--- config.mk ---
export PLATFORM = asap7
export DESIGN_NAME = fifo_axis_drain
export DESIGN_NICKNAME = d
export VERILOG_FILES = /design/src/rtl/fifo_axis_drain.sv
export SDC_FILE = /design/constraint.sdc
export NUM_CORES = 1
export LEC_CHECK = 0
export BUFFER_PORTS_ARGS = -buffer_cell BUFx2_ASAP7_75t_R
export CORE_MARGIN = 2
export CORE_UTILIZATION = 35
export CORNER = BC
export DETAILED_ROUTE_END_ITERATION = 8
export SLEW_MARGIN = 20
export SYNTH_ARGS = -nofsm -noshare
export SYNTH_HDL_FRONTEND = slang
export SYNTH_SLANG_ARGS = --single-unit
export TNS_END_PERCENT = 5
--- constraint.sdc ---
# times in ps, capacitances in fF
create_clock -name clk -period 290 [get_ports clk]
set_input_delay 43.5 -clock clk [delete_from_list [all_inputs] [get_ports clk]]
set_output_delay 43.5 -clock clk [all_outputs]
set_load 1 [all_outputs]
--- src/rtl/fifo_axis_drain.sv ---
// Drains a programmed number of blocks from the AES block FIFO and
// serialises each block MSB-slice-first onto an AXI4-Stream master.
module fifo_axis_drain #(
    parameter int DATA_WIDTH = 128,
    parameter int AXIS_WIDTH = 32,
    parameter int CNT_WIDTH  = 16
) (
    input  logic                  clk,
    input  logic                  reset,
    input  logic                  start,
    input  logic [CNT_WIDTH-1:0]  blk_count,
    output logic                  busy,
    output logic                  done,
    input  logic [DATA_WIDTH-1:0] fifo_rdata,
    output logic                  fifo_read_e,
    input  logic                  fifo_empty,
    input  logic                  fifo_ready,
    output logic [AXIS_WIDTH-1:0] m_axis_tdata,
    output logic                  m_axis_tvalid,
    input  logic                  m_axis_tready,
    output logic                  m_axis_tlast
);

    localparam int BEATS = DATA_WIDTH / AXIS_WIDTH;
    localparam int BW = (BEATS > 1) ? $clog2(BEATS) : 1;
    localparam logic [BW-1:0] LAST_BEAT = BW'(BEATS - 1);
    localparam logic [CNT_WIDTH-1:0] ONE_BLK = CNT_WIDTH'(1);

    typedef enum logic [1:0] {
        S_IDLE,
        S_READ,
        S_CAPTURE,
        S_STREAM
    } state_t;

    state_t                state_q, state_d;
    logic [CNT_WIDTH-1:0]  blocks_left_q, blocks_left_d;
    logic [BW-1:0]         beat_idx_q, beat_idx_d;
    logic [DATA_WIDTH-1:0] shreg_q, shreg_d;
    logic                  done_q, done_d;
    logic                  last_beat;
    logic                  last_blk;

    always_ff @(posedge clk or posedge reset) begin
        if (reset) begin
            state_q       <= S_IDLE;
            blocks_left_q <= '0;
            beat_idx_q    <= '0;
            shreg_q       <= '0;
            done_q        <= 1'b0;
        end else begin
            state_q       <= state_d;
            blocks_left_q <= blocks_left_d;
            beat_idx_q    <= beat_idx_d;
            shreg_q       <= shreg_d;
            done_q        <= done_d;
        end
    end

    assign last_beat = (beat_idx_q == LAST_BEAT);
    assign last_blk  = (blocks_left_q == ONE_BLK);

    always_comb begin
        state_d       = state_q;
        blocks_left_d = blocks_left_q;
        beat_idx_d    = beat_idx_q;
        shreg_d       = shreg_q;
        done_d        = 1'b0;
        fifo_read_e   = 1'b0;
        unique case (state_q)
            S_IDLE: begin
                // done_q high means the packet just ended; start is ignored
                if (start && !done_q) begin
                    if (blk_count != '0) begin
                        blocks_left_d = blk_count;
                        state_d       = S_READ;
                    end else begin
                        done_d = 1'b1;
                    end
                end
            end
            S_READ: begin
                if (!fifo_empty && fifo_ready) begin
                    fifo_read_e = 1'b1;
                    state_d     = S_CAPTURE;
                end
            end
            S_CAPTURE: begin
                shreg_d    = fifo_rdata;
                beat_idx_d = '0;
                state_d    = S_STREAM;
            end
            S_STREAM: begin
                if (m_axis_tready) begin
                    shreg_d    = shreg_q << AXIS_WIDTH;
                    beat_idx_d = beat_idx_q + BW'(1);
                    if (last_beat) begin
                        if (last_blk) begin
                            blocks_left_d = '0;
                            done_d        = 1'b1;
                            state_d       = S_IDLE;
                        end else begin
                            blocks_left_d = blocks_left_q - ONE_BLK;
                            state_d       = S_READ;
                        end
                    end
                end
            end
            default: state_d = S_IDLE;
        endcase
    end

    // Stream outputs decode straight from state so reset drops them at once
    assign busy          = (state_q != S_IDLE);
    assign done          = done_q;
    assign m_axis_tvalid = (state_q == S_STREAM);
    assign m_axis_tdata  = shreg_q[DATA_WIDTH-1 -: AXIS_WIDTH];
    assign m_axis_tlast  = (state_q == S_STREAM) && last_beat && last_blk;

endmodule

; ---- After elaboration in Yosys (flattened, before gate mapping)
; Index checks and enable logic that the tools add are counted.
[op_classes]
n_addsub = 2
multipliers = 0
div = 0
n_lt_le_gt_ge = 0
eq_ne = 10
n_shift = 0
n_mux = 25
n_bitwise = 0
reduce_logical = 14
[op_table]
columns = op, n
row1 = 128-bit one-hot mux with 2 select lines, 1
row2 = 128-bit 2-to-1 mux, 1
row3 = 16-bit 2-to-1 mux, 5
row4 = 16-bit one-hot mux with 2 select lines, 1
row5 = 16-bit by 1-bit == test with 1-bit output (second input constant), 1
row6 = 16-bit nonzero test, 1
row7 = 16-bit by 1-bit subtractor with 16-bit output (second input constant), 1
row8 = 2-bit 2-to-1 mux, 6
row9 = 5-bit AND reduction, 2
row10 = 1-bit 2-to-1 mux, 8
row11 = 2-bit one-hot mux with 4 select lines, 1
row12 = 2-bit == test (second input constant), 3
row13 = 2-bit inequality test (second input constant), 3
row14 = 2-bit nonzero test, 3
row15 = 1-bit logical AND, 4
row16 = 2-bit by 1-bit inequality test with 1-bit output (second input constant), 2
row17 = 2-bit one-hot mux with 2 select lines, 1
row18 = 2-bit by 1-bit adder with 2-bit output (second input constant), 1
row19 = 2-bit by 1-bit == test with 1-bit output (second input constant), 1
row20 = 1-bit zero test, 2
row21 = 2-bit zero test, 1
row22 = 1-bit one-hot mux with 2 select lines, 1
row23 = 2-bit AND reduction, 1
[word_totals]
reg_bits = 149
latchBits = 0
ramBits = 0
romBits = 0
in_bits = 150
n_memories = 0

; ---- Longest topological paths before layout
; Gate-level depths: netlist (run 1).
[logic_depth]
ltp_word = 5
depth_mapped = 10

; ---- Least setup slack after synthesis (run 1)
; Ideal clock, no wire load.
[synth_timing]
kind = register -> register
from = reg state_q[1]
to = reg blocks_left_q[5]
setup_time_ps = 15.4
t_arrival_ps = 202.5
required_time_ps = 274.6
path_slack_ps = 72.1
path_stages_with_launch = 11
path_buffers = 4
period_less_slack_ps = 217.9
cell_sequence = DFFASRHQNx1 -> BUFx6f -> OR2x2 -> BUFx6f -> INVx4 -> AOI221x1 -> OA211x2 -> BUFx6f -> BUFx12f -> AO21x1 -> OAI21x1
[synth_via]
elab_chain_cells = 3
elab_cells_between_ends = 9
classes_between = 5 x eq/ne / 1 x mux / 3 x reduce/logical
[synth_lines]
columns = item, line_no
row1 = start: declaration, 36  ; state_t state_q, state_d;
row2 = start signal: assignment, 52  ; state_q <= state_d;
row3 = 2-bit == test / 2-bit zero test (equally long branches), 70  ; unique case (state_q)
row4 = "2-bit by 1-bit inequality test with 1-bit output (no line), or another cell as far along", --
row5 = 5-bit AND reduction (no line), --
row6 = end signal: assignment, 53  ; blocks_left_q <= blocks_left_d;
row7 = end: declaration, 37  ; logic [CNT_WIDTH-1:0] blocks_left_q, blocks_left_d;
; Parallel ways exist; a longest one is shown, timed or not.
; A chain may end at the register's enable or synchronous reset.

; ---- Final worst setup path (run 1)
[layout_timing]
from = reg blocks_left_q[11]
to = out m_axis_tlast
[layout_via]
elab_chain_cells = 2
[layout_lines]
columns = item, line_no
row1 = 16-bit by 1-bit == test with 1-bit output, 61  ; assign last_blk = (blocks_left_q == ONE_BLK);
row2 = 1-bit logical AND, 118  ; assign m_axis_tlast = (state_q == S_STREAM) && last_beat && last_blk;
row3 = end: declaration, 21  ; output logic m_axis_tlast
; Every way passes these cells.

==> metrics.md, run 1 <==
| Metric | Value |
|---|---|
| Setup TNS | 0 ps |
| FF+latch count, synth | 149 |
| Initial Util | 35.6% |
| Pleak | 67.4 nW |
| Gate Count Post-Synth | 758 |
| Area delta synth->final | 23.8% |
| # rows | 66 |
| Mapped Area | 114 um^2 |
| Max Freq | 3.58 GHz |
| Clk_skew | 4.24 ps |
| Skew-Pair Late Insertion Delay | 63 ps |
| Clock Pin Slew Worst Setup and Hold Paths | 12 ps |
| Buffers on Ports | 186 |
| Share of cells above drive strength 1 | 37.5% |
| Min Hold Slack | -4.86 ps |
| Required @ worst endpoint | 247 ps |
| Unique masters post-synth | 31 |
| Main flop type after synthesis | DFFASRHQNx1 |
| Endpoints failing hold | 2 |
| Via count of the first global-routing pass | 7564 |
| Final Routed Wirelength | 2.78 mm |
| Post-DP HPWL | 2.09 mm |
| Syn Area/Cell | 0.151 um^2 |
| Synth warn | 1 |
| Wire per inst | 2.27 um |
| Die Y | 22.1 um |
| Inserted Clock Buffers | 17 |
| # diodes | 0 |
| Worst R2R Setup Slack | 13 ps |
| Minimum clock period | 280 ps |
| Fin. max-slew vios | 0 |
| Seq/Total Area, Yosys | 49.5% |
| First-pass GRT wire length | 4.27 mm |
| Slew Limit Headroom | 32.4% |
| CTS tree | done |
| CP Launch Type | flop |
| Setup Crit Path Kind | flop to output port |
| Core Box Area | 320 um^2 |
| Crit Reg-Reg Startpoint | state_q[0]$_DFFE_PP0P_ |
| Reg2reg end | blocks_left_q[7]$_DFFE_PP0P_ |
| Post-cts resize count | 0 |
| Actual slew at the worst max-slew pin | 216 ps |
| Die area | 486 um^2 |
| Critical path fanouts, max | 3 |
| GR Overflow Total | 0 |
| Async S/R FF share, synth | 100% |
| PwrDens | 28200 nW/um^2 |
| GRT Total Usage | 6.91% |
| Status | finished with violations |
| Critical Path End | m_axis_tlast |
| Clk root buf | BUFx4 |
| GP Congestion | 0.560 |
| Wire length on M4 | 245 um |
| Nets@finish | 1229 |
| Maximum clock insertion buffer count | 2 |
| Post-route ant nets | 0 |
| VDD IR-drop max | 8890 uV |
| Max_cap viols | 0 |
| Vias | 8362 |
| DR DRC count | 0 |
| Worst Hold Class | input port to asynchronous set/reset pin |
| M2 WL | 1.12 mm |
| Drt pass-1 iters | 4 |
| Dpl cell area | 133 um^2 |
| Vias per inst | 6.83 |
| H-tree depth | 4 |
| Final period utilization | 96.4% |
| RSZ-0062 raised after global routing | false |
| Core Util, Final | 44.1% |
| Die width | 22.1 um |
| Crit path launch | blocks_left_q[11]$_DFFE_PP0P_ |
| Failing checks | hold timing |
| CP endpoint kind | output port |
| Reg2Reg Depth | 7 |
| Largest net degree at the start of global routing | 89 |
| Clock sinks | 149 |
| Number of DRC markers in iteration 0 | 306 |
| Final instance area | 141 um^2 |
| IO Pins | 187 |
| Final Setup Violations | 0 |
| WL M3 | 1.17 mm |
| Worst Path Arrival | 236 ps |
==> area by class of cell <==
class | count | area (um^2)
tap | 132 | 3.85
clock buffer | 22 | 4.26
sequential | 149 | 56.5
clock inverter | 10 | 0.846
timing repair buffer | 248 | 18.9
fill | 1683 | 179
multi-input combinational | 434 | 46.7
inverter | 80 | 3.62
tie | 149 | 6.52
==> cell families (layout without fill, tap and decap cells) <==
kind of cell | count (synthesis) | in the layout | synth area share, %
compound gates | 284 | 284 | 29.0
buf+inv | 174 | 360 | 9.63
flops | 149 | 149 | 49.5
other cells | 1 | 149 | 0.0383
simple gates | 150 | 150 | 11.9
==> per-layer routing <==
| metal | GRT usage [%] | share of wire (%) | vias to the layer above |
|---|---|---|---|
| M7 | 0 | 0 | - |
| M6 | 0 | 0 | 6 |
| M5 | 3.86 | 8.6 | 6 |
| M4 | 2.60 | 8.8 | 129 |
| M3 | 11.5 | 42 | 437 |
| M2 | 16.5 | 40 | 4667 |
| M1 | - | - | 3117 |
==> cells in the mapped netlist (all sizes together) (7+ instances only) <==
master	count	share of area (%)
DFFASRHQN	149	49
AOI21	104	11
NAND2	102	7.8
OA211	101	10
BUF	94	6.5
INV	80	3.1
AO32	35	3.6
AO21	14	1.1
AND2	10	0.82
OAI21	10	1.0
AND3	9	0.69
NOR2	7	0.54
==> worst min-delay path by stage <==
stage / to / slack [ps] / cells after the start
finish: shreg_q[5]$_DFFE_PP0P_ / -5 / 2
global route: shreg_q[5]$_DFFE_PP0P_ / 2 / 2
CTS: blocks_left_q[14]$_DFFE_PP0P_ / 4 / 4
detailed placement: shreg_q[41]$_DFFE_PP0P_ / 39 / 1
global placement: shreg_q[66]$_DFFE_PP0P_ / 38 / 1
floorplan: shreg_q[32]$_DFFE_PP0P_ / 37 / 1
==> registers in the layout (all words and copies together) (netlist names) <==
signal	flops
beat_idx_q	2
blocks_left_q	16
done	1
state_q	2
shreg_q	128
==> where the power goes <==
| part | internal (mW) | switching (mW) | leakage (nW) | total (mW) |
|---|---|---|---|---|
| registers | 1.30 | 0.291 | 17.6 | 1.59 |
| clock network | 0.426 | 0.319 | 4.63 | 0.746 |
| logic | 0.746 | 0.899 | 45.1 | 1.65 |
==> critical path, cell delays in order (launching register included) <==
cell and delay (ps):
DFFASRHQNx1 46, AND4x1 25, AND5x1 30, AND5x1 34
AND3x1 22, BUFx2 15
==> placed cells by master, fill, tap and decap left out, types with 3 or more instances in the layout <==
cell type / n
NOR2x1: 6
OR2x2: 4
AND2x2: 9
AND4x1: 4
OA211x2: 101
BUFx2: 226
OAI22x1: 6
DFFASRHQNx1: 149
OA21x2: 6
AO21x1: 13
BUFx3: 14
AND3x1: 9
AND5x1: 5
INVx4: 8
AO22x1: 3
AOI21x1: 104
AOI22x1: 3
INVx1: 77
BUFx6f: 9
OR4x1: 3
INVx3: 4
OAI21x1: 10
NAND2x1: 102
AO32x1: 35
TIEHIx1: 149
BUFx10: 16
==> per-stage QoR <==
step,hold slack (ps),cells,total power [mW],setup slack (ps)
after detailed placement,38.8,1149,3.22,22.8
after floorplan,37.2,906,3.06,72.1
after global placement,38.4,1149,3.21,27.9
final,-4.86,1224,3.98,10.5
after global routing,2.02,1224,4.13,3.77
after CTS,4.17,1221,3.98,2.10
==> what timing repair did <==
action	in CTS	in global routing
pin swaps	0	0
setup endpoints to repair	1	1
setup buffers	1	3
endpoints found under the hold margin	38	0
hold buffers	39	0
No activity file was read; power rests on OpenSTA's default activity.
==> run 2: changes to the inputs <==
Settings changed: CTS_BUF_LIST set to BUFx4_ASAP7_75t_R BUFx8_ASAP7_75t_R BUFx16f_ASAP7_75t_R.
==> run 2 against run 1 <==
Effect of this change:
- the run now ends clean
- sequential cell count unchanged
- global-route usage up 0.28 points
- combinational power up 4%
- critical path type unchanged
- critical endpoint unchanged
==> metrics.md, run 2 (synthesized netlist as in run 1, its figures left out) <==
| Metric | Value |
|---|---|
| Status | finished clean |
| Max stage delay on crit path | 46 ps (about the same) |
| Die Y | 22.1 um (unchanged) |
| Share of cells above drive strength 1 | 45.1% (+7.7 points) |
| Clock sinks | 149 (unchanged) |
| Drt pass-1 iters | 4 (unchanged) |
| Final Setup Violations | 0 (unchanged) |
| Die width | 22.1 um (unchanged) |
| Area delta synth->final | 34.9% |
| Vias | 9084 (+8.6%) |
| Buf+Inv Stages, Crit Path | 1 (unchanged) |
| Vias per inst | 6.60 (-3.4%) |
| Core Util, Final | 48.0% (+4.0 points) |
| # fillers | 1651 (-1.9%) |
| PwrDens | 27600 nW/um^2 (-1.9%) |
| RSZ-0062 raised after global routing | true |
| Clk root buf | BUFx4 |
| GP Congestion | 0.560 (unchanged) |
| Slowest-stage cell, CP | DFFASRHQNx1 |
| Setup TNS | 0 ps (unchanged) |
| Post-route ant nets | 0 (unchanged) |
| DR DRC count | 0 (unchanged) |
| Actual slew at the worst max-slew pin | 207 ps (-9.40 ps) |
| CP Launch Type | flop |
| Critical Path Most Common Cell | AND5x1 |
| Nets@finish | 1382 (+12%) |
| GRT Total Usage | 7.18% (+0.28 points) |
| CP Cell Sequence | AND4x1 > AND5x1 > AND5x1 > AND3x1 > BUFx3 |
| Commonest non-fill, non-tap cells in the layout | BUFx2 (375), DFFASRHQNx1 (149), TIEHIx1 (149), AOI21x1 (104), NAND2x1 (102) |
| Skew-Pair Late Insertion Delay | 79 ps (+16 ps) |
| First-pass GRT wire length | 4.50 mm (+5.5%) |
| Setup Crit Path Kind | flop to output port |
| Critical Path Stages | 5 (unchanged) |
| CP endpoint kind | output port |
| CTS tree | done |
| GR Overflow Total | 0 (unchanged) |
| H-tree depth | 4 (unchanged) |
| Area of the multi-input gates | 46.7 um^2 (unchanged) |
| Pleak | 75.9 nW (+13%) |
| Required @ worst endpoint | 247 ps (about the same) |
| Critical path fanouts, max | 3 (unchanged) |
| VDD IR-drop max | 9500 uV (+6.9%) |
| Final WS setup | 2.26 ps (-8.23 ps) |
| Post-DP HPWL | 2.09 mm (unchanged) |
| Endpoints failing hold | 0 (-2) |
| Worst slack at placement | 22.8 ps (unchanged) |
| Maximum clock insertion buffer count | 2 (unchanged) |
| Register bank with the most flops | shreg_q |
| Reg area | 56.5 um^2 (unchanged) |
| Non-filler cells in the finished layout | 1377 (+13%) |
| Largest net degree at the start of global routing | 89 (unchanged) |
| Reg2Reg Depth | 7 (unchanged) |
| # rows | 66 (unchanged) |
| Final Routed Wirelength | 2.91 mm (+4.8%) |
| Max reg flops | 128 (unchanged) |
| Worst Path Arrival | 244 ps (+8 ps) |
| Max_cap viols | 0 (unchanged) |
| Min Hold Slack | 1.98 ps (+6.84 ps) |
| Most common cell after layout, fill and taps aside | BUFx2 |
| Worst Hold Class | input port to asynchronous set/reset pin |
| # diodes | 0 (unchanged) |
| Number of DRC markers in iteration 0 | 256 (-16%) |
| Buffers on Ports | 186 (unchanged) |
| Die area | 486 um^2 (unchanged) |
| Wire per inst | 2.11 um (-6.9%) |
| Clk_skew | 5.87 ps (+1.63 ps) |
| Minimum clock period | 288 ps (+8.23 ps) |
| Dpl cells | 1149 (unchanged) |
| Largest regs | shreg_q (128), blocks_left_q (16) |
| Crit path max-delay family | simple AND/OR/NAND/NOR gates |
| Core Box Area | 320 um^2 (unchanged) |
| Via count of the first global-routing pass | 8318 (+10%) |
| Clock Pin Slew Worst Setup and Hold Paths | 11 ps (about the same) |
| IO Pins | 187 (unchanged) |
| Final period utilization | 99.2% (+2.8 points) |
| Initial Util | 35.6% (unchanged) |
| Fin. max-slew vios | 0 (unchanged) |
| Inserted Clock Buffers | 17 (unchanged) |
| Max Freq | 3.48 GHz (-2.9%) |
| Slew Limit Headroom | 35.3% (+2.9 points) |
run 2: changes by cell type in the layout (fill, tap and decap cells not counted), sizes merged:
| cell | change |
|---|---|
| BUF | +151 |
| INV | +2 |
run 2: area by class of cell:
cell class	instances	share of cell area, %
Timing Repair Buffer	401	19.6
Inverter	80	2.35
Clock inverter	12	0.625
Sequential cell	149	36.7
Multi-Input combinational cell	434	30.3
Tie cell	149	4.23
Clock buffer	20	3.69
Tap cell	132	2.50
run 2: power by group:
group | total [mW] | switching, mW | internal (mW)
combinational | 1.72 | 0.929 | 0.787
sequential | 1.58 | 0.283 | 1.30
clock | 0.960 | 0.362 | 0.599
run 2: routing by layer:
layer / vias to the layer above / global-route usage [%] / wire length, um
M1: 3423 / - / -
M6: 4 / 0 / 0
M5: 4 / 3.10 / 192
M3: 501 / 13.0 / 1310
M2: 5015 / 16.8 / 1150
M7: - / 0 / 0
M4: 137 / 2.51 / 260
run 2: stage by stage:
| stage | cell area, um^2 | total power, mW |
|---|---|---|
| 5_1_grt | 154 | 4.41 |
| 3_3_place_gp | 133 | 3.21 |
| 6_report | 154 | 4.25 |
| 2_1_floorplan | 121 | 3.06 |
| 3_5_place_dp | 133 | 3.22 |
| 4_1_cts | 154 | 4.26 |
run 2: worst reg2reg max path, stage delays in order (launching register included):
cell	delay [ps]
DFFASRHQNx1	53
OR2x4	37
INVx4	20
AOI221x1	33
OA211x2	60
BUFx3	34
OAI21x1	8
AO22x2	18
run 2: final timing paths:
path	start	endpoint	slack [ps]
max	blocks_left_q[12]$_DFFE_PP0P_	m_axis_tlast	2
min	reset	shreg_q[5]$_DFFE_PP0P_	2
max reg2reg	state_q[0]$_DFFE_PP0P_	blocks_left_q[7]$_DFFE_PP0P_	11
min reg2reg	shreg_q[66]$_DFFE_PP0P_	shreg_q[66]$_DFFE_PP0P_	39
max in group asynchronous	reset	shreg_q[32]$_DFFE_PP0P_	162
min in group clk	blk_count[14]	blocks_left_q[14]$_DFFE_PP0P_	3
run 2: what timing repair did:
item                                    4_1_cts  5_1_grt
setup buffers                                 6        0
resized for setup                             1        0
endpoints found under the setup margin        1        1
cloned                                        0        0
pin swaps                                     4        2
endpoints found under the hold margin       177        7
hold buffers                                186        4
==> run 3: changes to the inputs <==
Settings changed: GPL_TIMING_DRIVEN set to 0.
Clock period 290 ps to 265 ps, I/O delays scaled along.
==> run 3 against run 2 <==
Effect of this change:
- the flow now finishes with violations (setup timing)
- critical path depth stayed put
- die area is the same
- setup slack worse by 18 ps
- utilization is 4.4 points higher
- clock power rose by 11%
==> metrics.md, run 3 (synthesized netlist as in run 1, its figures left out) <==
| Metric | Value |
|---|---|
| VDD IR-drop max | 9740 uV (+2.5%) |
| Vias per inst | 6.20 (-6.0%) |
| # rows | 66 (unchanged) |
| Setup TNS | -16.0 ps (-16.0 ps) |
| M4 usage | 2.53% (+0.016 points) |
| Reg2reg end | blocks_left_q[0]$_DFFE_PP0P_ |
| Die area | 486 um^2 (unchanged) |
| Max_cap viols | 0 (unchanged) |
| Reg area | 56.5 um^2 (unchanged) |
| Reg2Reg Depth | 11 (+4) |
| Final Routed Wirelength | 3.15 mm (+8.4%) |
| GRT Total Usage | 7.75% (+0.57 points) |
| Hold Path Cell Cnt | 5 |
| Clk root buf | BUFx4 |
| Slew Limit Headroom | 53.7% (+18 points) |
| Die Y | 22.1 um (unchanged) |
| IO Pins | 187 (unchanged) |
| M2 usage in global routing | 16.5% (-0.36 points) |
| Worst Hold Class | input port to flop |
| Number of DRC markers in iteration 0 | 217 (-15%) |
| Actual slew at the worst max-slew pin | 148 ps (-58.7 ps) |
| Largest regs | shreg_q (128), blocks_left_q (16) |
| RSZ-0062 raised after global routing | true |
| Final instance area | 168 um^2 (+9.2%) |
| Clk_skew | 6.60 ps (+0.725 ps) |
| Wire per inst | 2.02 um (-4.6%) |
| Minimum clock period | 281 ps |
| Worst slack at placement | 33.5 ps (+10.7 ps) |
| GP Congestion | 0.546 (-2.5%) |
| GR peak layer | M2 |
| Max reg flops | 128 (unchanged) |
| Initial Util | 35.6% (unchanged) |
| CP Launch Type | flop |
| CTS tree | done |
| H-tree depth | 4 (unchanged) |
| PwrDens | 29600 nW/um^2 (+7.2%) |
| Setup Crit Path Kind | flop to output port |
| Crit Reg-Reg Startpoint | state_q[0]$_DFFE_PP0P_ |
| Pleak | 85.7 nW (+13%) |
| Inserted Clock Buffers | 17 (unchanged) |
| Core Box Area | 320 um^2 (unchanged) |
| Fin. max-slew vios | 0 (unchanged) |
| Nets@finish | 1570 (+14%) |
| Area of the multi-input gates | 46.6 um^2 (-0.25%) |
| # fillers | 1688 (+2.2%) |
| # diodes | 0 (unchanged) |
| First-pass GRT wire length | 4.81 mm (+6.9%) |
| Vias | 9707 (+6.9%) |
| Max Freq | 3.56 GHz |
| Commonest non-fill, non-tap cells in the layout | BUFx2 (572), DFFASRHQNx1 (149), TIEHIx1 (149), AOI21x1 (104), NAND2x1 (102) |
| Post-route ant nets | 0 (unchanged) |
| Skew-Pair Late Insertion Delay | 80 ps (about the same) |
| Maximum clock insertion buffer count | 2 (unchanged) |
| DR DRC count | 0 (unchanged) |
| Final period utilization | 106% |
| Share of cells above drive strength 1 | 52.3% (+7.1 points) |
| Final Setup Violations | 1 (+1) |
| Buffers on Ports | 186 (unchanged) |
| GR Overflow Total | 0 (unchanged) |
| Post-DP HPWL | 2.41 mm (+16%) |
| Via count of the first global-routing pass | 8992 (+8.1%) |
| Final WS setup | -16.0 ps (-18.3 ps) |
| Dpl cell area | 139 um^2 (+4.3%) |
| CP endpoint kind | output port |
| Register bank with the most flops | shreg_q |
| Clock Pin Slew Worst Setup and Hold Paths | 12 ps (about the same) |
| Worst R2R Setup Slack | 20 ps (+9 ps) |
| Critical path fanouts, max | 2 (-1) |
| Area delta synth->final | 47.3% |
| Most common cell after layout, fill and taps aside | BUFx2 |
| Crit path launch | blocks_left_q[13]$_DFFE_PP0P_ |
| Clock sinks | 149 (unchanged) |
| Non-filler cells in the finished layout | 1565 (+14%) |
| Status | finished with violations |
| Die width | 22.1 um (unchanged) |
| Critical Path End | m_axis_tlast |
| Drt pass-1 iters | 4 (unchanged) |
| Required @ worst endpoint | 225 ps (-21 ps) |
| Endpoints failing hold | 0 (unchanged) |
| Worst Path Arrival | 241 ps (-3 ps) |
| Dpl cells | 1226 (+6.7%) |
| Failing checks | setup timing |
| Largest net degree at the start of global routing | 55 (-38%) |
| M3 Use GR | 15.6% (+2.6 points) |
## run 3: changes by cell type in the layout (fill, tap and decap cells not counted), moves of 2 or more
| cell | delta |
|---|---|
| BUFx16f | +2 |
| BUFx8 | +2 |
| BUFx3 | -9 |
| BUFx2 | +197 |
| OR2x4 | -2 |
| OR2x2 | +2 |
| BUFx6f | -3 |
## run 3: worst min path at each step
stage,start,end,slack [ps]
2_1_floorplan,shreg_q[32]$_DFFE_PP0P_,shreg_q[32]$_DFFE_PP0P_,37
3_3_place_gp,shreg_q[50]$_DFFE_PP0P_,shreg_q[50]$_DFFE_PP0P_,39
3_5_place_dp,shreg_q[95]$_DFFE_PP0P_,shreg_q[95]$_DFFE_PP0P_,39
4_1_cts,fifo_rdata[53],shreg_q[53]$_DFFE_PP0P_,-13
5_1_grt,fifo_rdata[54],shreg_q[54]$_DFFE_PP0P_,-0.03
6_report,fifo_rdata[54],shreg_q[54]$_DFFE_PP0P_,2
## run 3: repair_timing
action                                  CTS  global route
hold buffers                            254            46
endpoints found under the hold margin   201            44
setup buffers                             5             2
pin swaps                                 4             1
endpoints found under the setup margin    2             2
resized for setup                         4             0
## run 3: metrics by stage
step | utilization (%) | hold WS (ps) | power (mW)
after CTS | 51.4 | -12.5 | 4.97
final | 52.5 | 2.08 | 4.98
after floorplan | - | 37.2 | 3.35
after global routing | 52.5 | -0.0350 | 5.16
after global placement | 43.1 | 38.7 | 3.74
after detailed placement | 43.3 | 38.9 | 3.75
## run 3: critical path, cell delays in order (launching register included)
cell and delay [ps]:
DFFASRHQNx1 45, AND4x1 24, AND5x1 26, AND5x1 31
AND3x1 21, BUFx3 14
## run 3: metal layers
| layer | part of all wire [%] | wire (um) |
|---|---|---|
| M2 | 37 | 1170 |
| M3 | 48 | 1520 |
| M6 | 0 | 0 |
| M7 | 0 | 0 |
| M4 | 8.6 | 271 |
| M5 | 6.0 | 188 |
## run 3: cell type report
type	count	area share, %
tap	132	2.29
inverter	80	2.16
clock inverter	11	0.529
buffer	94	4.45
tie	149	3.88
timing repair buffer	495	21.8
sequential	149	33.6
clock buffer	21	3.53
multi-input combinational	434	27.7
## run 3: power by group
part	leakage (nW)	total [mW]	internal, mW	switching, mW
logic	61.5	2.18	1.07	1.11
clock network	6.54	1.07	0.679	0.392
registers	17.6	1.72	1.42	0.307
